[src/rtl/slow_tick_sequencer.sv]
`default_nettype none
// ============================================================================
//  Module      : slow_tick_sequencer
//  Description : Synchronises a slow toggle, turns each toggle into a
//                one-cycle tick, and steps an index through STEPS positions
//                under start / stop / single-step control.
//  Revision    : 1.0  initial release
// ============================================================================
module slow_tick_sequencer #(
    parameter int STEPS = 8,
    parameter int W     = 4
) (
    input  logic         clk,
    input  logic         reset,
    input  logic         slow_in,
    input  logic         start,
    input  logic         stop,
    input  logic         single_step,
    input  logic         loop,
    output logic         tick,
    output logic [W-1:0] index,
    output logic         busy,
    output logic         paused,
    output logic         done
);

    // Last legal position; the advance compares against it explicitly
    // so the index never depends on W-bit wrap-around.
    localparam logic [W-1:0] c_LAST_INDEX = W'(STEPS - 1);

    typedef enum logic [1:0] {
        S_IDLE   = 2'd0,
        S_RUN    = 2'd1,
        S_PAUSED = 2'd2
    } state_t;

    state_t       r_state;
    logic         r_s1;
    logic         r_s2;
    logic         r_prev;
    logic         r_armed;
    logic [1:0]   r_arm_cnt;
    logic         r_tick;
    logic [W-1:0] r_index;
    logic         r_busy;
    logic         r_paused;
    logic         r_done;

    logic         w_e;
    logic         w_at_last;
    logic [W-1:0] w_index_adv;

    // Edge of the synchronised toggle, masked until the pipeline has settled
    // so a high slow_in at reset release does not produce a spurious tick.
    assign w_e         = (r_s2 != r_prev) & r_armed;
    assign w_at_last   = (r_index == c_LAST_INDEX);
    assign w_index_adv = w_at_last ? '0 : (r_index + W'(1));

    // Two-flop synchroniser, previous-value flop, arming counter and tick.
    always_ff @(posedge clk or posedge reset) begin
        if (reset) begin
            r_s1      <= 1'b0;
            r_s2      <= 1'b0;
            r_prev    <= 1'b0;
            r_armed   <= 1'b0;
            r_arm_cnt <= 2'd0;
            r_tick    <= 1'b0;
        end else begin
            r_s1   <= slow_in;
            r_s2   <= r_s1;
            r_prev <= r_s2;
            r_tick <= w_e;
            // armed goes high on the third edge after reset release
            if (!r_armed) begin
                r_arm_cnt <= r_arm_cnt + 2'd1;
                r_armed   <= (r_arm_cnt == 2'd2);
            end
        end
    end

    // Sequencer state machine with registered index, busy, paused and done.
    // Requests that are meaningless in the current state are ignored and do
    // not block lower-priority events.
    always_ff @(posedge clk or posedge reset) begin
        if (reset) begin
            r_state  <= S_IDLE;
            r_index  <= '0;
            r_busy   <= 1'b0;
            r_paused <= 1'b0;
            r_done   <= 1'b0;
        end else begin
            r_done <= 1'b0;
            case (r_state)
                S_IDLE: begin
                    r_index <= '0;
                    if (start) begin
                        r_state  <= S_RUN;
                        r_busy   <= 1'b1;
                        r_paused <= 1'b0;
                    end else if (single_step) begin
                        r_state  <= S_PAUSED;
                        r_busy   <= 1'b0;
                        r_paused <= 1'b1;
                        r_index  <= w_index_adv;
                        r_done   <= w_at_last;
                    end
                end
                S_RUN: begin
                    if (stop) begin
                        r_state  <= S_PAUSED;
                        r_busy   <= 1'b0;
                        r_paused <= 1'b1;
                    end else if (w_e) begin
                        r_index <= w_index_adv;
                        r_done  <= w_at_last;
                        // a non-looping run finishes when it wraps
                        if (w_at_last && !loop) begin
                            r_state  <= S_IDLE;
                            r_busy   <= 1'b0;
                            r_paused <= 1'b0;
                        end
                    end
                end
                S_PAUSED: begin
                    if (stop) begin
                        r_state  <= S_IDLE;
                        r_index  <= '0;
                        r_busy   <= 1'b0;
                        r_paused <= 1'b0;
                    end else if (start) begin
                        r_state  <= S_RUN;
                        r_busy   <= 1'b1;
                        r_paused <= 1'b0;
                    end else if (single_step) begin
                        r_index <= w_index_adv;
                        r_done  <= w_at_last;
                    end
                end
                default: begin
                    r_state  <= S_IDLE;
                    r_index  <= '0;
                    r_busy   <= 1'b0;
                    r_paused <= 1'b0;
                end
            endcase
        end
    end

    assign tick   = r_tick;
    assign index  = r_index;
    assign busy   = r_busy;
    assign paused = r_paused;
    assign done   = r_done;

endmodule
`default_nettype wire

[config.mk]
export PLATFORM = ihp-sg13g2
export DESIGN_NAME = slow_tick_sequencer
export DESIGN_NICKNAME = d
export VERILOG_FILES = /design/src/rtl/slow_tick_sequencer.sv
export SDC_FILE = /design/constraint.sdc
export NUM_CORES = 1
export LEC_CHECK = 0
export ABC_CLOCK_PERIOD_IN_PS = 940
export BUFFER_PORTS_ARGS = -buffer_cell sg13g2_buf_4
export CAP_MARGIN = 20
export CORE_UTILIZATION = 28
export CTS_CLUSTER_SIZE = 6
export DETAILED_ROUTE_END_ITERATION = 8
export PLACE_DENSITY = 0.58
export SLEW_MARGIN = 20
export SYNTH_ARGS = -nofsm -noshare
export SYNTH_HDL_FRONTEND = slang
export SYNTH_SLANG_ARGS = --single-unit
[constraint.sdc]
create_clock -name clk -period 0.94 [get_ports clk]
set_input_delay 0.188 -clock clk [delete_from_list [all_inputs] [get_ports clk]]
set_output_delay 0.188 -clock clk [all_outputs]
set_load 0.01 [all_outputs]
==> results of run 1 <==
[layout by cell type, fill, tap and decap left out]
cell type,n
a21o_1,2
a21oi_1,1
a21oi_2,1
a221oi_1,2
a22oi_1,1
and2_1,1
and3_1,1
buf_1,6
buf_2,5
buf_4,14
dfrbpq_1,14
inv_1,8
nand2_1,5
nand2b_1,3
nand2b_2,1
nand3_1,1
nand3b_1,1
nand4_1,4
nor2_1,5
nor2b_1,1
nor3_2,1
nor4_1,1
o21ai_1,7
or2_1,2
xnor2_1,2
xor2_1,1
[power by group]
group | switching [uW] | internal, uW | total, uW
Sequential | 60.6 | 902 | 963
Clock | 111 | 64.3 | 175
Combinational | 230 | 227 | 457
Total | 401 | 1190 | 1590
[how the worst max path moves through the flow]
| stage | endpoint | slack (ns) | cells after the start |
|---|---|---|---|
| final | done$_DFF_PP0_ | 0.08 | 5 |
| after global routing | index[0]$_DFFE_PP0P_ | 0.001 | 4 |
| after CTS | index[1]$_DFFE_PP0P_ | 0.001 | 4 |
| after global placement | index[1]$_DFFE_PP0P_ | 0.01 | 5 |
| after detailed placement | index[1]$_DFFE_PP0P_ | -0.03 | 5 |
| after floorplan | index[1]$_DFFE_PP0P_ | 0.08 | 4 |
[area by class of cell]
class	instances	area, um2
Timing Repair Buffer	22	265
Clock buffer	3	27.2
Inverter	8	43.5
Sequential cell	14	686
Fill cell	263	2420
Multi-Input combinational cell	44	452
[kinds of logic (layout without fill, tap and decap cells)]
group / after synthesis / in the layout / share of synthesized area [%]
buf+inv: 8 / 33 / 3.73
simple gates: 27 / 27 / 21.3
compound gates: 14 / 14 / 12.6
xor+xnor: 3 / 3 / 3.73
flops: 14 / 14 / 58.7
[routing by layer]
layer	vias to the layer above	routed length, um	track usage, %
Metal1	289	-	-
Metal2	259	903	6.71
Metal3	0	1000	5.97
Metal4	0	0	0
Metal5	-	0	0
[timing repair]
item	4_1_cts	5_1_grt
resized for setup	0	2
endpoints found under the setup margin	0	6
setup buffers	0	2
hold buffers	0	0
[per-stage QoR]
step | worst slack (ns) | hold WS (ns) | cell area (um2) | power [uW]
3_5_place_dp | -0.0284 | 0.190 | 1420 | 1410
5_1_grt | 0.00139 | 0.0654 | 1470 | 1690
3_3_place_gp | 0.0101 | 0.193 | 1420 | 1410
2_1_floorplan | 0.0758 | 0.184 | 1170 | 1210
4_1_cts | 0.00101 | 0.0854 | 1440 | 1580
6_report | 0.0793 | 0.0953 | 1470 | 1590
==> metrics.txt, run 1 <==
status completed; diode count 0; share of cells above drive strength 1 24.2%; CTS tree built; worst vdd ir 7750 uV; RR Endpoint done$_DFF_PP0_; Overflow after GRT 0; full die area 9920 um2; number of distinct library cells after synthesis 22; R2R Path Start r_state[0]$_DFFE_PP0P_; via count 548; final setup vio count 0; Root Buffer buf_2; Detail Placement HPWL 1.50 mm; largest net degree at the start of global routing 9; # rows 16; Initial Util 30.0%; Hold Crit Class input pin to flop; worst-skew pair later-pin latency 0.17 ns; max-fanout violation count 0; Fin. Hold Viols 0; Peak Freq 1160 MHz; via/cell ratio 6.02; Mapped Area 1170 um2; commonest cells in the netlist dfrbpq_1 (14), inv_1 (8), o21ai_1 (7), nand2_1 (5), nor2_1 (5); GP Congestion 0.493; Syn Nets 73; Area Growth Syn to Fin 26.1%; placed instance count 86; worst path bufs/invs 2; fin crit period 0.861 ns; height of the chip 99.6 um; area share of the largest cell type after synthesis 58.7%; crit-path max FO 6; Worst Reg2Reg Path Length in Cells 5; Total Routing Usage GR 3.16%; detailed-route wire length 1.91 mm; Final ANT Viol Nets 0; hold path startpoint slow_in; Syn Inst Count 66; I/O pin count 15; clk_skew 0.00121 ns; flops & latches, synth 14; worst hold path endpoint r_s1$_DFF_PP0_; Post-synth top flop dfrbpq_1; Tapcells 0; sequential fraction of the synthesis area 58.7%; Yosys top cell by area dfrbpq_1; slowest cell delay on critical path 0.22 ns; Area contributors post-synth dfrbpq_1 (59%), o21ai_1 (5.4%), inv_1 (3.7%); CP Launch Point r_state[0]$_DFFE_PP0P_; WS Path Type flop to flop; # clock sinks 14; DR pass1 iterations 2; slew margin rel. 93.5%; reg2reg setup slack 0.08 ns; Pleak 0.156 uW; Routed WL per cell 21.0 um; WHS Path Cells 1; max reg flops 4; CP max stage cell dfrbpq_1; most frequent cell after synthesis dfrbpq_1; CTS buffer count 3; Clock Pin Slew Worst Setup and Hold Paths 0.07 ns; Setup TNS 0 ns; syn_area_per_cell 17.7 um2; crit path launch type flop; final net count 100; global-route wire length before repair 3.31 mm; crit share post-route 91.6%; synth warn 1; CP Data Required Time 0.97 ns; CP Cell Sequence or2_1 > a22oi_1 > buf_2 > inv_1 > nor4_1; Max clock buf depth 2; Critical Path Sink Type flop; initial antenna violation count 0; DRC viols 0; Finished Layout Cells 91; CP delay by family, top simple AND/OR/NAND/NOR gates; Port Buffers 14; DIE WIDTH 99.6 um; H-tree depth 1; number of global-route vias before repair 580; post-layout util 37.9%; total power divided by cell area 1080 nW/um2; Slew Viols, Final 0; initial detailed-routing violation count 22; core area 3890 um2; RSZ-0062 raised after global routing no; Worst-Margin Slew 0.163 ns; critical path arrival 0.89 ns; Max Cap Violations 0
No activity file was read; power rests on OpenSTA's default activity.
==> run 2: changes to the inputs <==
--- a/config.mk
+++ b/config.mk
@@ -10,4 +10,5 @@
 export CAP_MARGIN = 20
 export CORE_UTILIZATION = 28
+export CTS_BUF_LIST = sg13g2_buf_16
 export CTS_CLUSTER_SIZE = 6
 export DETAILED_ROUTE_END_ITERATION = 8
==> constraint.sdc (replaced) <==
create_clock -name clk -period 0.94 [get_ports clk]
set_input_delay 0.047 -clock clk [delete_from_list [all_inputs] [get_ports clk]]
set_output_delay 0.047 -clock clk [all_outputs]
set_load 0.01 [all_outputs]
==> metrics.txt, run 2 (same netlist as run 1, synthesis figures left out) <==
CTS buffer count 3 (unchanged); Final ANT Viol Nets 0 (unchanged); Slew Viols, Final 0 (unchanged); Area Growth Syn to Fin 33.7%; clock share of power 30.5% (+20 points); H-tree depth 1 (unchanged); # clock sinks 14 (unchanged); dpl ws 0.0331 ns (+0.0616 ns); Max clock buf depth 2 (unchanged); final setup vio count 0 (unchanged); DR pass1 iterations 3 (+1); clk_skew 0.000415 ns (-0.000798 ns); # rows 16 (unchanged); placed instance count 84 (-2.3%); crit-path max FO 7 (+1); fin crit period 0.858 ns (-0.00309 ns); full die area 9920 um2 (unchanged); net switching power figure 442 uW (+10%); worst-skew pair later-pin latency 0.12 ns (-0.05 ns); post-layout util 40.2% (+2.3 points); height of the chip 99.6 um (unchanged); most frequent cells in the layout dfrbpq_1 (14), buf_4 (14), inv_1 (8), o21ai_1 (7); GP Congestion 0.496 (+0.53%); critical path arrival 0.85 ns (-0.04 ns); combinational power share 22.2% (-6.4 points); max reg flops 4 (unchanged); Routed WL per cell 21.8 um (+3.8%); I/O pin count 15 (unchanged); Pint 1600 uW (+34%); Port Buffers 14 (unchanged); number of global-route vias before repair 588 (+1.4%); final net count 97 (-3.0%); fill cell instance count of the final layout 243 (-7.6%); detailed-route wire length 1.91 mm (+0.37%); status completed; Critical Path Sink Type flop; initial detailed-routing violation count 28 (+27%); Max Cap Violations 0 (unchanged); via/cell ratio 5.91 (-1.9%); Total Routing Usage GR 3.24% (+0.087 points); switching share of total power 21.7% (-3.5 points); DIE WIDTH 99.6 um (unchanged); Initial Util 30.0% (unchanged); crit path launch type flop; Worst-Margin Slew 0.210 ns (+0.0465 ns); Setup TNS 0 ns (unchanged); global-route wire length before repair 3.40 mm (+2.6%); Detail Placement HPWL 1.52 mm (+1.1%); Overflow after GRT 0 (unchanged); Flop pwr share 47.3% (-13 points); Finished Layout Cells 88 (-3.3%); Fin. Hold Viols 0 (unchanged); max-fanout violation count 0 (unchanged); diode count 0 (unchanged); core area 3890 um2 (unchanged); DRC viols 0 (unchanged); share of cells above drive strength 1 22.7% (-1.4 points); Root Buffer buf_16; PnR worst setup slack 0.0824 ns (+0.00309 ns); initial antenna violation count 0 (unchanged); Hold Crit Class input pin to flop; WS Path Type flop to flop; Pleak 0.157 uW (+0.53%); Tapcells 0 (unchanged); Post-CTS Hold Fix Bufs 0 (unchanged); worst vdd ir 3910 uV (-49%); CTS tree built; largest net degree at the start of global routing 9 (unchanged); Peak Freq 1170 MHz (+0.36%); total power divided by cell area 1310 nW/um2 (+21%); RSZ-0062 raised after global routing no; via count 520 (-5.1%); CP Data Required Time 0.93 ns (-0.04 ns); slew margin rel. 91.6% (-1.9 points); crit share post-route 91.2% (-0.33 points); Clock Pin Slew Worst Setup and Hold Paths 0.02 ns (-0.05 ns)
[run 2: through the flow]
stage | cell area, um2 | total power [uW] | hold WS, ns
2_1_floorplan | 1170 | 1210 | 0.0792
3_3_place_gp | 1420 | 1410 | 0.139
3_5_place_dp | 1420 | 1410 | 0.140
4_1_cts | 1550 | 2040 | 0.00816
5_1_grt | 1560 | 2140 | 0.00954
6_report | 1560 | 2040 | 0.0143
[run 2: cell type report]
cell class	instances	area (um2)	area share, %
sequential	14	686	43.9
inverter	8	43.5	2.79
timing repair buffer	19	258	16.5
multi-input combinational	44	439	28.1
clock buffer	3	136	8.71
[run 2: routing by layer]
metal / up-vias / routed length, um / global-route usage [%]
Metal5: - / 0 / 0
Metal4: 0 / 23 / 0
Metal1: 282 / - / -
Metal3: 4 / 995 / 6.20
Metal2: 234 / 895 / 6.81
[run 2: power by group through the flow]
stage / clock [uW] / sequential [uW] / combinational [uW]
6_report: 622 / 965 / 454
5_1_grt: 657 / 977 / 511
4_1_cts: 634 / 966 / 440
3_5_place_dp: 0 / 971 / 438
3_3_place_gp: 0 / 971 / 435
2_1_floorplan: 0 / 993 / 220
[run 2: worst max-delay path, cell delays in order (launching register included)]
cell      delay [ns]
dfrbpq_1        0.20
or2_1           0.12
a22oi_1         0.08
buf_2           0.13
nand4_1         0.14
o21ai_1         0.06
[run 2: worst paths after layout]
path	start	to	slack [ns]	cells after the start
min reg2reg	r_s1$_DFF_PP0_	r_s2$_DFF_PP0_	0.19	0
min in group asynchronous	reset	r_s1$_DFF_PP0_	0.30	2
max reg2reg	r_state[0]$_DFFE_PP0P_	index[0]$_DFFE_PP0P_	0.08	5
max in group asynchronous	reset	index[1]$_DFFE_PP0P_	0.52	3
min	slow_in	r_s1$_DFF_PP0_	0.01	1
max	r_state[0]$_DFFE_PP0P_	index[0]$_DFFE_PP0P_	0.08	5
[run 2: what timing repair did]
| action | in CTS | in global routing |
|---|---|---|
| setup buffers | 0 | 1 |
| setup endpoints to repair | 0 | 4 |
| gates resized for setup | 0 | 0 |
==> run 3: changes to the inputs <==
- CELL_PAD_IN_SITES_DETAIL_PLACEMENT: default -> 0
- CELL_PAD_IN_SITES_GLOBAL_PLACEMENT: default -> 1
- PLACE_DENSITY: 0.58 -> default
- PLACE_DENSITY_LB_ADDON: default -> 0.1
- REMOVE_ABC_BUFFERS: default -> 1
==> metrics.txt, run 3 (same netlist as run 1, synthesis figures left out) <==
status completed; Fin. Hold Viols 0 (unchanged); max-fanout violation count 0 (unchanged); clock share of power 30.7% (+0.2 points); critical path arrival 0.81 ns (-0.04 ns); WS Path Type flop to flop; RSZ-0062 raised after global routing no; GP Congestion 0.470 (-5.1%); Gates resized, CTS repair 0 (unchanged); crit path launch type flop; global-route wire length before repair 3.28 mm (-3.4%); clk_skew 0.000374 ns (-0.0000408 ns); DIE WIDTH 99.6 um (unchanged); Worst-Margin Slew 0.235 ns (+0.0259 ns); Peak Freq 1190 MHz (+2.3%); Pint 1600 uW (about the same); Clock Pin Slew Worst Setup and Hold Paths 0.02 ns (about the same); post-layout util 40.3% (+0.19 points); # clock sinks 14 (unchanged); CP Cell Sequence or2_1 > a22oi_1 > buf_2 > inv_1 > nor4_1; via count 527 (+1.3%); Hold Crit Class input pin to flop; full die area 9920 um2 (unchanged); height of the chip 99.6 um (unchanged); Max Cap Violations 0 (unchanged); crit share post-route 89.2% (-2.1 points); Multi-input gate area 439 um2 (unchanged); slowest cell delay on critical path 0.19 ns (about the same); Post-CTS Hold Fix Bufs 0 (unchanged); DR pass1 iterations 4 (+1); total power divided by cell area 1300 nW/um2 (-0.32%); Initial Util 30.0% (unchanged); Critical Path Sink Type flop; core area 3890 um2 (unchanged); detailed-route wire length 1.94 mm (+1.6%); share of cells above drive strength 1 22.5% (-0.26 points); Detail Placement HPWL 1.55 mm (+2.1%); I/O pin count 15 (unchanged); Root Buffer buf_16; fill cell instance count of the final layout 254 (+4.5%); H-tree depth 1 (unchanged); # rows 16 (unchanged); most frequent cells in the layout dfrbpq_1 (14), buf_4 (14), inv_1 (8), o21ai_1 (7); CTS buffer count 3 (unchanged); Post-CTS Setup Bufs 0 (unchanged); Overflow after GRT 0 (unchanged); combinational power share 22.0% (-0.2 points); CTS tree built; Max clock buf depth 2 (unchanged); Tapcells 0 (unchanged); diode count 0 (unchanged); DRC viols 0 (unchanged); worst-skew pair later-pin latency 0.12 ns (about the same); CP Data Required Time 0.91 ns (-0.02 ns); slew margin rel. 90.6% (-1.0 points); fin crit period 0.838 ns (-0.0194 ns); worst vdd ir 6610 uV (+69%); Routed WL per cell 21.8 um (+0.43%); Port Buffers 14 (unchanged); number of global-route vias before repair 596 (+1.4%); FF+latch area 686 um2 (unchanged); final setup vio count 0 (unchanged); Final ANT Viol Nets 0 (unchanged); initial antenna violation count 0 (unchanged); Flop pwr share 47.3% (about the same); CP max stage cell dfrbpq_1; crit-path max FO 7 (unchanged); Setup TNS 0 ns (unchanged); Slew Viols, Final 0 (unchanged); Area Growth Syn to Fin 34.3%; largest net degree at the start of global routing 9 (unchanged); Pleak 0.154 uW (-1.9%); switching share of total power 21.8% (+0.11 points); net switching power figure 445 uW (+0.64%); via/cell ratio 5.92 (+0.21%); max reg flops 4 (unchanged); initial detailed-routing violation count 22 (-21%); final net count 98 (+1.0%); Total Power 2040 uW (+0.15%); Total Routing Usage GR 3.23% (-0.011 points)
## run 3: final timing paths
kind / from / to / slack [ns] / depth (start not counted)
setup / recovery: r_state[0]$_DFFE_PP0P_ / done$_DFF_PP0_ / 0.10 / 5
hold / removal: slow_in / r_s1$_DFF_PP0_ / 0.01 / 1
setup reg to reg: r_state[0]$_DFFE_PP0P_ / done$_DFF_PP0_ / 0.10 / 5
hold reg to reg: r_s1$_DFF_PP0_ / r_s2$_DFF_PP0_ / 0.19 / 0
max in group asynchronous: reset / index[3]$_DFFE_PP0P_ / 0.50 / 3
min in group asynchronous: reset / r_s1$_DFF_PP0_ / 0.32 / 2
## run 3: critical path: cells and delay by family, from the launching register on
kind                   cells  cell delay (ns)
buffers and inverters      2             0.16
flip-flops                 1             0.19
AO/OA/AOI/OAI              1             0.07
AND/OR/NAND/NOR            2             0.26
## run 3: area by class of cell
class / count / area share, %
multi-input combinational: 44 / 28.0
inverter: 8 / 2.77
sequential: 14 / 43.7
clock buffer: 3 / 8.67
timing repair buffer: 20 / 16.9
## run 3: per-layer routing
layer,wire length (um),up-vias,GRT usage (%)
Metal5,0,-,0
Metal4,25,0,0
Metal3,958,8,5.67
Metal2,960,232,7.46
Metal1,-,287,-
## run 3: power groups by stage
stage | clock network, uW | registers (uW) | logic (uW)
detailed placement | 0 | 972 | 439
global route | 655 | 978 | 509
finish | 628 | 966 | 449
CTS | 638 | 967 | 441
floorplan | 0 | 993 | 220
global placement | 0 | 971 | 445
## run 3: stage by stage
stage	std cells	hold slack (ns)	setup WS, ns	area, um2
floorplan	66	0.0792	0.0758	1170
global placement	85	0.139	0.0661	1420
detailed placement	85	0.139	0.0427	1420
CTS	88	0.00651	0.0308	1560
global route	89	0.00533	0.00176	1570
finish	89	0.0132	0.102	1570
